<file path="src/rtl/cci_mpf_shim_canonicalize_rsp_to_afu.sv">
// Response canonicalization: registers read responses to the AFU, steers every write
// response onto AFU c1Rx through a collision FIFO, and tracks outstanding requests.
// Optional statistics outputs are enabled with the CCI_MPF_RSP_STATS_EN macro.

module cci_mpf_shim_canonicalize_rsp_to_afu #(
   parameter int HDR_W         = 24,
   parameter int DATA_W        = 512,
   parameter int FIFO_DEPTH    = 4,
   parameter int ALMFULL_SLACK = 2,
   parameter int CNT_W         = 10
) (
   input  logic                          clk,
   input  logic                          reset,
   input  logic                          qlp_c0rx_valid,
   input  logic                          qlp_c0rx_is_wr_rsp,
   input  logic [HDR_W-1:0]              qlp_c0rx_hdr,
   input  logic [DATA_W-1:0]             qlp_c0rx_data,
   input  logic                          qlp_c1rx_valid,
   input  logic [HDR_W-1:0]              qlp_c1rx_hdr,
   input  logic                          rd_req_issued,
   input  logic                          wr_req_issued,
   output logic                          afu_c0rx_valid,
   output logic [HDR_W-1:0]              afu_c0rx_hdr,
   output logic [DATA_W-1:0]             afu_c0rx_data,
   output logic                          afu_c1rx_valid,
   output logic [HDR_W-1:0]              afu_c1rx_hdr,
   output logic                          wr_rsp_almfull,
   output logic [CNT_W-1:0]              rd_outstanding,
   output logic [CNT_W-1:0]              wr_outstanding,
`ifdef CCI_MPF_RSP_STATS_EN
   output logic [31:0]                   stat_wr_diverted,
   output logic [$clog2(FIFO_DEPTH):0]   stat_fifo_hwm,
`endif
   output logic [2:0]                    err_flags
);

   localparam int AW = $clog2(FIFO_DEPTH);
   localparam int CW = AW + 1;
   localparam int EW = CNT_W + 2;
   localparam logic [CW-1:0] DEPTH_C     = CW'(FIFO_DEPTH);
   localparam logic [CW-1:0] ALMFULL_LVL = CW'(FIFO_DEPTH - ALMFULL_SLACK);

   logic                rd_rsp_s;
   logic                s0_s;
   logic                s1_s;

   logic                c0_valid_d, c0_valid_q;
   logic [HDR_W-1:0]    c0_hdr_d, c0_hdr_q;
   logic [DATA_W-1:0]   c0_data_d, c0_data_q;
   logic                c1_valid_d, c1_valid_q;
   logic [HDR_W-1:0]    c1_hdr_d, c1_hdr_q;

   logic [HDR_W-1:0]    mem_d [FIFO_DEPTH];
   logic [HDR_W-1:0]    mem_q [FIFO_DEPTH];
   logic [AW-1:0]       wr_ptr_d, wr_ptr_q;
   logic [AW-1:0]       rd_ptr_d, rd_ptr_q;
   logic [AW-1:0]       wr_ptr_p1_s;
   logic [CW-1:0]       cnt_d, cnt_q;
   logic [CW-1:0]       space_s;
   logic                deq_s;
   logic                first_v_s;
   logic                second_v_s;
   logic [HDR_W-1:0]    first_hdr_s;
   logic                take1_s;
   logic                take2_s;
   logic                ovf_s;
   logic                almfull_d, almfull_q;

   logic [EW-1:0]       rd_ext_s;
   logic [EW-1:0]       wr_ext_s;
   logic                rd_und_s, rd_sat_s;
   logic                wr_und_s, wr_sat_s;
   logic [CNT_W-1:0]    rd_cnt_d, rd_cnt_q;
   logic [CNT_W-1:0]    wr_cnt_d, wr_cnt_q;
   logic [2:0]          err_d, err_q;

   assign rd_rsp_s = qlp_c0rx_valid & ~qlp_c0rx_is_wr_rsp;
   assign s0_s     = qlp_c0rx_valid &  qlp_c0rx_is_wr_rsp;
   assign s1_s     = qlp_c1rx_valid;

   // Read response pipeline stage; header and data hold when idle
   always_comb begin
      c0_valid_d = rd_rsp_s;
      if (rd_rsp_s) begin
         c0_hdr_d  = qlp_c0rx_hdr;
         c0_data_d = qlp_c0rx_data;
      end else begin
         c0_hdr_d  = c0_hdr_q;
         c0_data_d = c0_data_q;
      end
   end

   // c1 arbitration: FIFO head has priority; leftovers become ordered enqueue candidates
   always_comb begin
      c1_valid_d  = 1'b0;
      c1_hdr_d    = c1_hdr_q;
      deq_s       = 1'b0;
      first_v_s   = 1'b0;
      second_v_s  = 1'b0;
      first_hdr_s = qlp_c1rx_hdr;
      if (cnt_q != {CW{1'b0}}) begin
         c1_valid_d  = 1'b1;
         c1_hdr_d    = mem_q[rd_ptr_q];
         deq_s       = 1'b1;
         first_v_s   = s1_s | s0_s;
         second_v_s  = s1_s & s0_s;
         first_hdr_s = s1_s ? qlp_c1rx_hdr : qlp_c0rx_hdr;
      end else if (s1_s) begin
         c1_valid_d  = 1'b1;
         c1_hdr_d    = qlp_c1rx_hdr;
         first_v_s   = s0_s;
         first_hdr_s = qlp_c0rx_hdr;
      end else if (s0_s) begin
         c1_valid_d  = 1'b1;
         c1_hdr_d    = qlp_c0rx_hdr;
      end else begin
         c1_valid_d  = 1'b0;
      end
   end

   // FIFO update. Room is judged on the occupancy at the start of the cycle, so a
   // same-cycle dequeue does not make space for an incoming entry.
   always_comb begin
      space_s     = DEPTH_C - cnt_q;
      take1_s     = first_v_s  & (space_s >= CW'(1));
      take2_s     = second_v_s & (space_s >= CW'(2));
      ovf_s       = (first_v_s & ~take1_s) | (second_v_s & ~take2_s);
      wr_ptr_p1_s = wr_ptr_q + AW'(1);
      for (int i = 0; i < FIFO_DEPTH; i++) begin
         if (take1_s && (wr_ptr_q == AW'(i))) begin
            mem_d[i] = first_hdr_s;
         end else if (take2_s && (wr_ptr_p1_s == AW'(i))) begin
            mem_d[i] = qlp_c0rx_hdr;
         end else begin
            mem_d[i] = mem_q[i];
         end
      end
      wr_ptr_d  = wr_ptr_q + AW'(take1_s) + AW'(take2_s);
      rd_ptr_d  = rd_ptr_q + AW'(deq_s);
      cnt_d     = cnt_q + CW'(take1_s) + CW'(take2_s) - CW'(deq_s);
      almfull_d = (cnt_d >= ALMFULL_LVL);
   end

   // Outstanding counters: net change in a 2-bit-wider field, then clamp to the legal range
   always_comb begin
      rd_ext_s = {2'b00, rd_cnt_q} + EW'(rd_req_issued) - EW'(rd_rsp_s);
      wr_ext_s = {2'b00, wr_cnt_q} + EW'(wr_req_issued) - EW'(s1_s) - EW'(s0_s);
      rd_und_s = rd_ext_s[EW-1];
      rd_sat_s = ~rd_ext_s[EW-1] & rd_ext_s[EW-2];
      wr_und_s = wr_ext_s[EW-1];
      wr_sat_s = ~wr_ext_s[EW-1] & wr_ext_s[EW-2];
      if (rd_und_s) begin
         rd_cnt_d = {CNT_W{1'b0}};
      end else if (rd_sat_s) begin
         rd_cnt_d = {CNT_W{1'b1}};
      end else begin
         rd_cnt_d = rd_ext_s[CNT_W-1:0];
      end
      if (wr_und_s) begin
         wr_cnt_d = {CNT_W{1'b0}};
      end else if (wr_sat_s) begin
         wr_cnt_d = {CNT_W{1'b1}};
      end else begin
         wr_cnt_d = wr_ext_s[CNT_W-1:0];
      end
      err_d = err_q | {ovf_s, rd_sat_s | wr_sat_s, rd_und_s | wr_und_s};
   end

   // Control and output registers
   always_ff @(posedge clk or posedge reset) begin
      if (reset) begin
         c0_valid_q <= 1'b0;
         c0_hdr_q   <= {HDR_W{1'b0}};
         c0_data_q  <= {DATA_W{1'b0}};
         c1_valid_q <= 1'b0;
         c1_hdr_q   <= {HDR_W{1'b0}};
         wr_ptr_q   <= {AW{1'b0}};
         rd_ptr_q   <= {AW{1'b0}};
         cnt_q      <= {CW{1'b0}};
         almfull_q  <= 1'b0;
         rd_cnt_q   <= {CNT_W{1'b0}};
         wr_cnt_q   <= {CNT_W{1'b0}};
         err_q      <= 3'b000;
      end else begin
         c0_valid_q <= c0_valid_d;
         c0_hdr_q   <= c0_hdr_d;
         c0_data_q  <= c0_data_d;
         c1_valid_q <= c1_valid_d;
         c1_hdr_q   <= c1_hdr_d;
         wr_ptr_q   <= wr_ptr_d;
         rd_ptr_q   <= rd_ptr_d;
         cnt_q      <= cnt_d;
         almfull_q  <= almfull_d;
         rd_cnt_q   <= rd_cnt_d;
         wr_cnt_q   <= wr_cnt_d;
         err_q      <= err_d;
      end
   end

   // FIFO storage; contents are meaningless while the pointers say empty
   always_ff @(posedge clk) begin
      mem_q <= mem_d;
   end

`ifdef CCI_MPF_RSP_STATS_EN
   logic [31:0] diverted_d, diverted_q;
   logic [CW-1:0] hwm_d, hwm_q;

   // Diversion count and FIFO high-water mark
   always_comb begin
      diverted_d = diverted_q + 32'(s0_s);
      if (cnt_d > hwm_q) begin
         hwm_d = cnt_d;
      end else begin
         hwm_d = hwm_q;
      end
   end

   // Statistics registers
   always_ff @(posedge clk or posedge reset) begin
      if (reset) begin
         diverted_q <= 32'd0;
         hwm_q      <= {CW{1'b0}};
      end else begin
         diverted_q <= diverted_d;
         hwm_q      <= hwm_d;
      end
   end

   assign stat_wr_diverted = diverted_q;
   assign stat_fifo_hwm    = hwm_q;
`endif

   assign afu_c0rx_valid = c0_valid_q;
   assign afu_c0rx_hdr   = c0_hdr_q;
   assign afu_c0rx_data  = c0_data_q;
   assign afu_c1rx_valid = c1_valid_q;
   assign afu_c1rx_hdr   = c1_hdr_q;
   assign wr_rsp_almfull = almfull_q;
   assign rd_outstanding = rd_cnt_q;
   assign wr_outstanding = wr_cnt_q;
   assign err_flags      = err_q;

endmodule
</file>
<file path="config.mk">
export PLATFORM = ihp-sg13g2
export DESIGN_NAME = cci_mpf_shim_canonicalize_rsp_to_afu
export DESIGN_NICKNAME = d
export VERILOG_FILES = /design/src/rtl/cci_mpf_shim_canonicalize_rsp_to_afu.sv
export SDC_FILE = /design/constraint.sdc
export NUM_CORES = 1
export LEC_CHECK = 0
export ABC_AREA = 1
export BUFFER_PORTS_ARGS = -buffer_cell sg13g2_buf_2
export CAP_MARGIN = 20
export CORE_AREA = 18 18 380 383
export CTS_CLUSTER_DIAMETER = 30
export DETAILED_ROUTE_END_ITERATION = 8
export DIE_AREA = 0 0 398 401
export PLACE_DENSITY_LB_ADDON = 0.25
export SLEW_MARGIN = 15
export SYNTH_ARGS = -nofsm -noshare
export SYNTH_HDL_FRONTEND = slang
export SYNTH_SLANG_ARGS = --single-unit
</file>
<file path="constraint.sdc">
create_clock -name clk -period 25.1 [get_ports clk]
set_input_delay 5.02 -clock clk [delete_from_list [all_inputs] [get_ports clk]]
set_output_delay 5.02 -clock clk [all_outputs]
set_load 0.05 [all_outputs]
</file>
==> results of run 1 <==
## logic make-up after synthesis
kind of cell / count (synthesis) / share of synthesized area, %
compound gates: 469 / 8.46
xor+xnor: 40 / 1.09
buf+inv: 380 / 4.90
flops: 689 / 63.5
mux: 512 / 17.5
other cells: 1 / 0.0137
simple gates: 318 / 4.57
## where the power goes
group / internal, mW / total [mW] / switching (mW)
sequential: 1.80 / 1.88 / 0.0879
combinational: 0.310 / 0.948 / 0.637
clock: 1.56 / 2.10 / 0.539
total: 3.66 / 4.93 / 1.26
## path summary, 6_finish.rpt
kind | startpoint | to | slack [ns] | depth (start not counted)
setup reg to reg | cnt_q[0]$_DFF_PP0_ | mem_q[38]$_DFFE_PP_ | 22.95 | 10
min in group asynchronous | reset | afu_c0rx_data[464]$_DFFE_PP0P_ | 4.92 | 2
hold / removal | mem_q[54]$_DFFE_PP_ | mem_q[54]$_DFFE_PP_ | 0.29 | 2
hold reg to reg | mem_q[54]$_DFFE_PP_ | mem_q[54]$_DFFE_PP_ | 0.29 | 2
setup / recovery | qlp_c0rx_is_wr_rsp | afu_c0rx_data[295]$_DFFE_PP0P_ | 17.50 | 14
max in group asynchronous | reset | afu_c0rx_data[121]$_DFFE_PP0P_ | 18.09 | 11
## sequential cells by signal, summed over array words and instances, names as in the netlist, 2 cells and up
signal / count
wr_ptr_q: 2
afu_c1rx_hdr: 24
wr_outstanding: 10
rd_outstanding: 10
afu_c0rx_hdr: 24
err_flags: 3
mem_q: 96
afu_c0rx_data: 512
cnt_q: 3
rd_ptr_q: 2
## per-stage QoR
stage / power, mW / hold slack, ns / utilization [%] / instances
floorplan: 2.57 / 0.268 / - / 2504
detailed placement: 2.83 / 0.281 / 49.4 / 3739
CTS: 4.93 / 0.289 / 59.2 / 4132
finish: 4.93 / 0.286 / 59.2 / 4132
global placement: 2.82 / 0.277 / 49.4 / 3739
global route: 5.07 / 0.295 / 59.2 / 4132
## cells in the mapped netlist, types with 2 or more instances
cell and count:
nand3_1 16, nand2_1 208, a221oi_1 19, a21oi_1 116, mux2_1 512, nand2b_1 7, inv_1 170, nor2b_1 7
nor2_1 60, dfrbpq_1 689, buf_8 3, xnor2_1 32, buf_1 181, nor3_1 4, a21oi_2 2, o21ai_1 267
xor2_1 8, nand2_2 5, a22oi_1 58, or2_1 4, a21o_1 7, nor4_1 3, buf_4 4, buf_2 20
## metal layers
| layer | global-route usage [%] | wire (um) | vias to the layer above |
|---|---|---|---|
| Metal1 | - | - | 12009 |
| Metal4 | 0.422 | 4280 | 30 |
| Metal2 | 31.2 | 87200 | 11752 |
| Metal3 | 23.5 | 82900 | 459 |
| Metal5 | 0.106 | 585 | - |
## area by class of cell
type / instances / area [um^2]
fillers: 6461 / 53500
tie cells: 96 / 697
clock buffers: 283 / 12100
flip-flops and latches: 689 / 33800
multi-input cells: 1339 / 16800
repair buffers: 1444 / 12600
inverters: 171 / 936
clock inverters: 110 / 758
## worst max-delay path, cell delays in order
cell,delay [ns]
buf_2,0.08
inv_1,0.06
nand2_1,0.13
buf_1,0.24
buf_1,0.22
buf_1,0.22
buf_1,0.22
buf_1,0.22
buf_1,0.24
buf_1,0.26
buf_1,0.24
buf_1,0.26
buf_1,0.28
mux2_1,0.22
==> results.md, run 1 <==
- Final GP Congestion: 0.738
- Top_reg_cell synth: dfrbpq_1
- Core Region: 0.131 mm^2
- Cell count after synthesis: 2409
- Max FO, Critical Path: 8
- Top-area cell type share of the netlist area: 63.5%
- H-tree depth: 5
- # IOs: 1153
- Final antenna-violating net count: 0
- # diodes: 0
- Gr usage total: 13.6%
- Rows: 96
- Setup WS post-layout: 17.50 ns
- Failing checks: fanout limit
- # setup viols final: 0
- Final Cycle Share: 30.3%
- Via count: 24.3k
- Crit path required time: 25.38 ns
- Final setup TNS: 0 ns
- Crit Path Class: in2reg
- Peak VDD IR: 1.23 mV
- Clock Path Buffers: 4
- # DRC: 0
- Cts bufs inserted: 245
- Area grow syn2layout: 46.0%
- Leakage: 4110 nW
- Pre-CTS WS: 17.11 ns
- Vias/cell: 5.87
- Total congestion overflow: 0
- Avg WL per Cell: 42.3 um
- Yosys warnings: 1
- Top post-synthesis cells by area: dfrbpq_1 63%, mux2_1 17%, o21ai_1 4.6%, nand2_1 2.8%, buf_1 2.5%
- Fin area: 0.0776 mm^2
- Die height: 401 um
- PortBufs: 1152
- Sink Count: 689
- Worst-Margin Slew: 0.405 ns
- Die width: 398 um
- CP Data Arrival Time: 7.89 ns
- Final nets: 4553
- Total die area: 0.160 mm^2
- Clock transition at path regs: 0.02 ns
- HPWL after DPL: 147000 um
- Post-synthesis register bit count: 689
- CTS root buffer: buf_16
- # Max-Cap Violations: 0
- Final min period: 7.60 ns
- CP endpoint kind: flop
- DRT Pass-1 Iters: 5
- Share of layout cells above drive strength 1: 36.6%
- Cell taking the most area after synthesis: dfrbpq_1
- Pwr Density: 63.5 mW/mm^2
- Avg Cell Area, Syn: 22.1 um^2
- HP Class: reg2reg
- Netlist cell types: 31
- Post-synthesis cell area: 0.0532 mm^2
- Setup Skew: 0.0196 ns
- CTS tree: done
- Largest net degree at the start of global routing: 17
- Result of the run: finished, violations left
- Initial Util: 40.5%
- First-pass GRT wire length: 234000 um
- Tapcell count: 0
- Antenna violations before repair: 12
- Routed WL: 175000 um
- Fmax achieved: 131 MHz
- # Post-CTS Setup Buffers: 0
- Via count of the first global-routing pass: 25.1k
- DP Area: 0.0648 mm^2
- RSZ-0062 raised after global routing: false
- Most common cell after layout, fill and taps aside: buf_2
- Worst slew margin: 83.8%
- Leading cell types in the layout, fill and taps excluded: 1152 x buf_2, 689 x dfrbpq_1, 512 x mux2_1, 292 x buf_1, 267 x o21ai_1
- DRT iter0 DRCs: 1371
- Worst-skew pair later-pin latency: 0.41 ns
- Hold Vio Cnt, Final: 0
- Sequential area share after synthesis: 63.5%
- Post-CTS Hold Buffers: 0
- Worst setup SP type: input port
- CTS-repair resized insts: 0
- Max-fanout violation count: 1
- Pins over their slew limit: 0
(Power assumes the default switching activity.)
==> run 2: changes to the inputs <==
- CORE_AREA: 18 18 380 383 -> 18 18 372 375
- DIE_AREA: 0 0 398 401 -> 0 0 390 393
- clock period: 25.1 -> 7.4 ns (I/O delays scaled with it)
==> results.md, run 2 (synthesized netlist as in run 1, its figures left out) <==
- Result of the run: finished, violations left
- Failing checks: fanout limit
- # setup viols final: 0 (unchanged)
- Final GP Congestion: 0.772 (+4.6%)
- Most common cell after layout, fill and taps aside: buf_2
- CP Data Arrival Time: 3.86 ns (-4.03 ns)
- Hold Vio Cnt, Final: 0 (unchanged)
- Total congestion overflow: 0 (unchanged)
- PortBufs: 1152 (unchanged)
- Crit Path Class: in2reg
- CTS root buffer: buf_16
- Final setup TNS: 0 ns (unchanged)
- Worst slew margin: 84.0% (+0.17 points)
- Sink Count: 689 (unchanged)
- Pins over their slew limit: 0 (unchanged)
- Non-Filler Instances: 4138 (+0.15%)
- CP dominant cell by count: buf_1
- Tapcell count: 0 (unchanged)
- CTS tree: done
- Final Cycle Share: 48.0%
- RSZ-0062 raised after global routing: false
- HPWL after DPL: 151000 um (+3.2%)
- Max FO, Critical Path: 8 (unchanged)
- Pwr Density: 217 mW/mm^2 (+240%)
- # IOs: 1153 (unchanged)
- Critical-path cell list: buf_2, inv_1, nand2_1, buf_1, buf_1, buf_1, buf_1, buf_1, buf_1, buf_1, buf_1, mux2_1
- # DRC: 0 (unchanged)
- Final Util: 62.0% (+2.8 points)
- Share of layout cells above drive strength 1: 36.6% (about the same)
- Max-fanout violation count: 1 (unchanged)
- Vias/cell: 6.00 (+2.3%)
- Initial Util: 42.3% (+1.8 points)
- Final antenna-violating net count: 0 (unchanged)
- Fmax achieved: 281 MHz
- Cell at the slowest stage of the critical path: buf_1
- Post-CTS Hold Buffers: 0 (unchanged)
- Leakage: 3770 nW (-8.2%)
- CP top delay family: buffers and inverters
- CTS-repair resized insts: 0 (unchanged)
- WP buf/inv: 10 (-2)
- Die height: 393 um (-2.0%)
- Crit path required time: 7.70 ns (-17.68 ns)
- CP endpoint kind: flop
- Peak VDD IR: 3.96 mV (+220%)
- DRT iter0 DRCs: 1595 (+16%)
- Area grow syn2layout: 46.5%
- # Max-Cap Violations: 0 (unchanged)
- Total power: 16.9 mW (+240%)
- Clock transition at path regs: 0.02 ns (about the same)
- Worst-Margin Slew: 0.401 ns (-0.00428 ns)
- Via count: 24.8k (+2.4%)
- Avg WL per Cell: 43.5 um (+2.7%)
- Largest net degree at the start of global routing: 17 (unchanged)
- Total die area: 0.153 mm^2 (-4.0%)
- HP Class: reg2reg
- Leading cell types in the layout, fill and taps excluded: 1152 x buf_2, 689 x dfrbpq_1, 512 x mux2_1, 290 x buf_1, 267 x o21ai_1
- Worst setup SP type: input port
- Antenna violations before repair: 18 (+6)
- # Post-CTS Setup Buffers: 0 (unchanged)
- Cts bufs inserted: 246 (+0.41%)
- Rows: 94 (-2.1%)
- Core Region: 0.126 mm^2 (-4.2%)
- Final nets: 4552 (-0.022%)
- Max reg flops: 512 (unchanged)
- DRT Pass-1 Iters: 5 (unchanged)
- Setup Skew: 0.0278 ns (+0.00817 ns)
- CP peak stage delay: 0.27 ns (about the same)
- First-pass GRT wire length: 241000 um (+2.8%)
- Via count of the first global-routing pass: 25.2k (+0.40%)
- H-tree depth: 5 (unchanged)
- Final min period: 3.56 ns
- Worst-skew pair later-pin latency: 0.41 ns (about the same)
- Gr usage total: 14.6% (+0.97 points)
- Clock Path Buffers: 4 (unchanged)
- Inst Count DP: 3737 (-0.053%)
- Die width: 390 um (-2.0%)
- Routed WL: 180000 um (+2.8%)
[run 2: worst paths after layout]
check,slack (ns),cells after the start,from,to
worst min register to register,0.28,2,afu_c0rx_hdr[6]$_DFFE_PP0P_,afu_c0rx_hdr[6]$_DFFE_PP0P_
worst max register to register,5.06,13,cnt_q[1]$_DFF_PP0_,mem_q[42]$_DFFE_PP_
min in group asynchronous,1.35,2,reset,afu_c0rx_data[467]$_DFFE_PP0P_
max in group asynchronous,4.39,9,reset,afu_c0rx_data[412]$_DFFE_PP0P_
worst max-delay path,3.84,12,qlp_c0rx_is_wr_rsp,afu_c0rx_data[317]$_DFFE_PP0P_
worst min-delay path,0.28,2,afu_c0rx_hdr[6]$_DFFE_PP0P_,afu_c0rx_hdr[6]$_DFFE_PP0P_
[run 2: area by class of cell]
| cell class | count | area (um^2) |
|---|---|---|
| fillers | 5913 | 47800 |
| diodes | 2 | 10.9 |
| flip-flops and latches | 689 | 33800 |
| inverters | 171 | 938 |
| multi-input cells | 1339 | 16800 |
| repair buffers | 1442 | 12600 |
| clock inverters | 105 | 709 |
| clock buffers | 294 | 12400 |
| tie cells | 96 | 697 |
[run 2: power breakdown]
| group | total, mW | switching, mW | internal (mW) |
|---|---|---|---|
| clock | 7.27 | 1.85 | 5.42 |
| combinational | 3.23 | 2.18 | 1.05 |
| sequential | 6.38 | 0.288 | 6.09 |
[run 2: through the flow]
stage	setup WS [ns]	hold slack [ns]	cell area [um^2]
final	3.84	0.285	77900
after global routing	3.78	0.299	77900
after CTS	3.91	0.288	77900
after detailed placement	3.40	0.282	64700
after global placement	3.51	0.279	64700
after floorplan	0.712	0.268	53900
[run 2: metal layers]
metal	part of all wire, %	up-vias	track usage (%)	wire length, um
Metal4	4.3	60	0.817	7660
Metal1	-	11986	-	-
Metal3	46	669	24.5	83200
Metal5	0.67	-	0.286	1200
Metal2	49	12129	33.6	87800
[run 2: worst min-delay path, delay by kind of cell (launching register included)]
| kind | cells | cell delay, ns |
|---|---|---|
| AO/OA/AOI/OAI | 1 | 0.04 |
| AND/OR/NAND/NOR | 1 | 0.04 |
| flip-flops | 1 | 0.17 |
==> run 3: changes to the inputs <==
- CORE_AREA: 18 18 372 375 -> 18 18 380 383
- DIE_AREA: 0 0 390 393 -> 0 0 398 401
- clock period: 7.4 -> 3.1 ns (I/O delays scaled with it)
==> results.md, run 3 (synthesized netlist as in run 1, its figures left out) <==
- Result of the run: finished, violations left
- Failing checks: fanout limit
- Final min period: 2.12 ns
- Final Util: 59.4% (-2.6 points)
- Worst-skew pair later-pin latency: 0.41 ns (about the same)
- Worst-Margin Slew: 0.439 ns (+0.0386 ns)
- Die width: 398 um (+2.1%)
- Max-fanout violation count: 1 (unchanged)
- Critical-path cell list: buf_2, buf_1, buf_1, buf_1, buf_1, buf_1, o21ai_1, o21ai_1, nand2_1, o21ai_1, nand2_1, o21ai_1
- # DRC: 0 (unchanged)
- CP Depth: 12 (unchanged)
- Total die area: 0.160 mm^2 (+4.1%)
- Worst slew margin: 82.5% (-1.5 points)
- Cell at the slowest stage of the critical path: o21ai_1
- Final Cycle Share: 68.5%
- DRT iter0 DRCs: 1592 (-0.19%)
- CP dominant cell by count: buf_1
- Setup WS post-layout: 0.977 ns (-2.87 ns)
- Routed WL: 181000 um (+0.82%)
- Pwr Density: 515 mW/mm^2 (+140%)
- Avg WL per Cell: 43.8 um (+0.69%)
- Antenna violations before repair: 20 (+2)
- Post-CTS Hold Buffers: 0 (unchanged)
- Rows: 96 (+2.1%)
- Non-Filler Instances: 4143 (+0.12%)
- Inst Count DP: 3748 (+0.29%)
- Fmax achieved: 471 MHz
- Clock Path Buffers: 4 (unchanged)
- Final nets: 4559 (+0.15%)
- First-pass GRT wire length: 241000 um (about the same)
- CTS tree: done
- Most common cell after layout, fill and taps aside: buf_2
- Final setup TNS: 0 ns (unchanged)
- Via count of the first global-routing pass: 25.3k (+0.21%)
- Cts bufs inserted: 242 (-1.6%)
- Final GP Congestion: 0.737 (-4.6%)
- # Max-Cap Violations: 0 (unchanged)
- DRT Pass-1 Iters: 5 (unchanged)
- Sink Count: 689 (unchanged)
- RSZ-0062 raised after global routing: false
- PortBufs: 1152 (unchanged)
- H-tree depth: 5 (unchanged)
- CP Data Arrival Time: 2.39 ns (-1.47 ns)
- Reg2reg path depth: 13 (unchanged)
- Hold Vio Cnt, Final: 0 (unchanged)
- HPWL after DPL: 152000 um (+0.19%)
- Tapcell count: 0 (unchanged)
- # setup viols final: 0 (unchanged)
- Gr usage total: 14.1% (-0.48 points)
- CTS root buffer: buf_16
- Leakage: 4100 nW (+8.7%)
- Vias/cell: 6.03 (+0.42%)
- Core Region: 0.131 mm^2 (+4.3%)
- Peak VDD IR: 11.5 mV (+190%)
- Largest net degree at the start of global routing: 17 (unchanged)
- Total congestion overflow: 0 (unchanged)
- HP Class: reg2reg
- CP peak stage delay: 0.25 ns (-0.02 ns)
- Via count: 25.0k (+0.54%)
- Share of layout cells above drive strength 1: 37.0% (+0.40 points)
- Worst setup SP type: input port
- Leading cell types in the layout, fill and taps excluded: 1162 x buf_2, 689 x dfrbpq_1, 512 x mux2_1, 288 x buf_1, 267 x o21ai_1
- Crit Path Class: in2reg
- Max reg flops: 512 (unchanged)
- Die height: 401 um (+2.0%)
- Crit path required time: 3.37 ns (-4.33 ns)
- Final antenna-violating net count: 0 (unchanged)
- Hold depth: 2 (unchanged)
- Pins over their slew limit: 0 (unchanged)
- CTS-repair resized insts: 0 (unchanged)
- # IOs: 1153 (unchanged)
- Pre-CTS WS: 0.615 ns (-2.78 ns)
- CP endpoint kind: flop
- Clock transition at path regs: 0.02 ns (about the same)
- Initial Util: 40.5% (-1.8 points)
- WP buf/inv: 6 (-4)
- # Post-CTS Setup Buffers: 0 (unchanged)
- Final hold slack: 0.288 ns (+0.00371 ns)
- Setup Skew: 0.0160 ns (-0.0117 ns)
- CP top delay family: buffers and inverters
- Area grow syn2layout: 46.5% (about the same)
- Max FO, Critical Path: 8 (unchanged)
[run 3: cell types whose count changed in the layout (fill, tap and decap cells not counted)]
cell	before	now
inv_2	44	47
inv_8	0	1
buf_1	290	288
buf_2	1152	1162
antennanp	2	3
inv_1	220	208
inv_4	12	17
buf_16	253	247
buf_8	41	46
[run 3: metal layers]
layer   track usage, %  wire length, um  vias to the layer above
Metal5           0.411             1690                        -
Metal4           0.634             6640                       76
Metal3            23.9            84800                      615
Metal2            32.3            88200                    12259
Metal1               -                -                    12029
[run 3: layout make-up]
cell class                      instances  area [um^2]
Clock buffer                          290        12200
Inverter                              171          949
Multi-Input combinational cell       1339        16800
Tie cell                               96          697
Clock inverter                        102          728
Antenna cell                            3         16.3
Timing Repair Buffer                 1453        12700
Fill cell                            6422        53300
Sequential cell                       689        33800
[run 3: power breakdown]
| group | switching [mW] | internal [mW] |
|---|---|---|
| sequential | 0.697 | 14.5 |
| clock | 4.39 | 12.7 |
| combinational | 5.25 | 2.53 |
[run 3: tightest hold or removal path, stage by stage, from the launching register on]
cell	delay (ns)
dfrbpq_1	0.17
nand2_1	0.04
o21ai_1	0.04
[run 3: worst paths after layout]
| path | start | endpoint | slack [ns] |
|---|---|---|---|
| hold reg to reg | afu_c0rx_hdr[18]$_DFFE_PP0P_ | afu_c0rx_hdr[18]$_DFFE_PP0P_ | 0.29 |
| min in group asynchronous | reset | afu_c0rx_data[217]$_DFFE_PP0P_ | 0.61 |
| setup reg to reg | cnt_q[1]$_DFF_PP0_ | mem_q[38]$_DFFE_PP_ | 1.00 |
| max in group asynchronous | reset | afu_c0rx_data[91]$_DFFE_PP0P_ | 1.72 |
| setup / recovery | qlp_c1rx_valid | mem_q[38]$_DFFE_PP_ | 0.98 |
| hold / removal | afu_c0rx_hdr[18]$_DFFE_PP0P_ | afu_c0rx_hdr[18]$_DFFE_PP0P_ | 0.29 |
[run 3: through the flow]
| stage | power (mW) | instance area (um^2) |
|---|---|---|
| after floorplan | 20.4 | 53900 |
| after detailed placement | 23.0 | 64900 |
| after global routing | 41.2 | 77900 |
| final | 40.1 | 77900 |
| after CTS | 40.1 | 77800 |
| after global placement | 22.9 | 64900 |
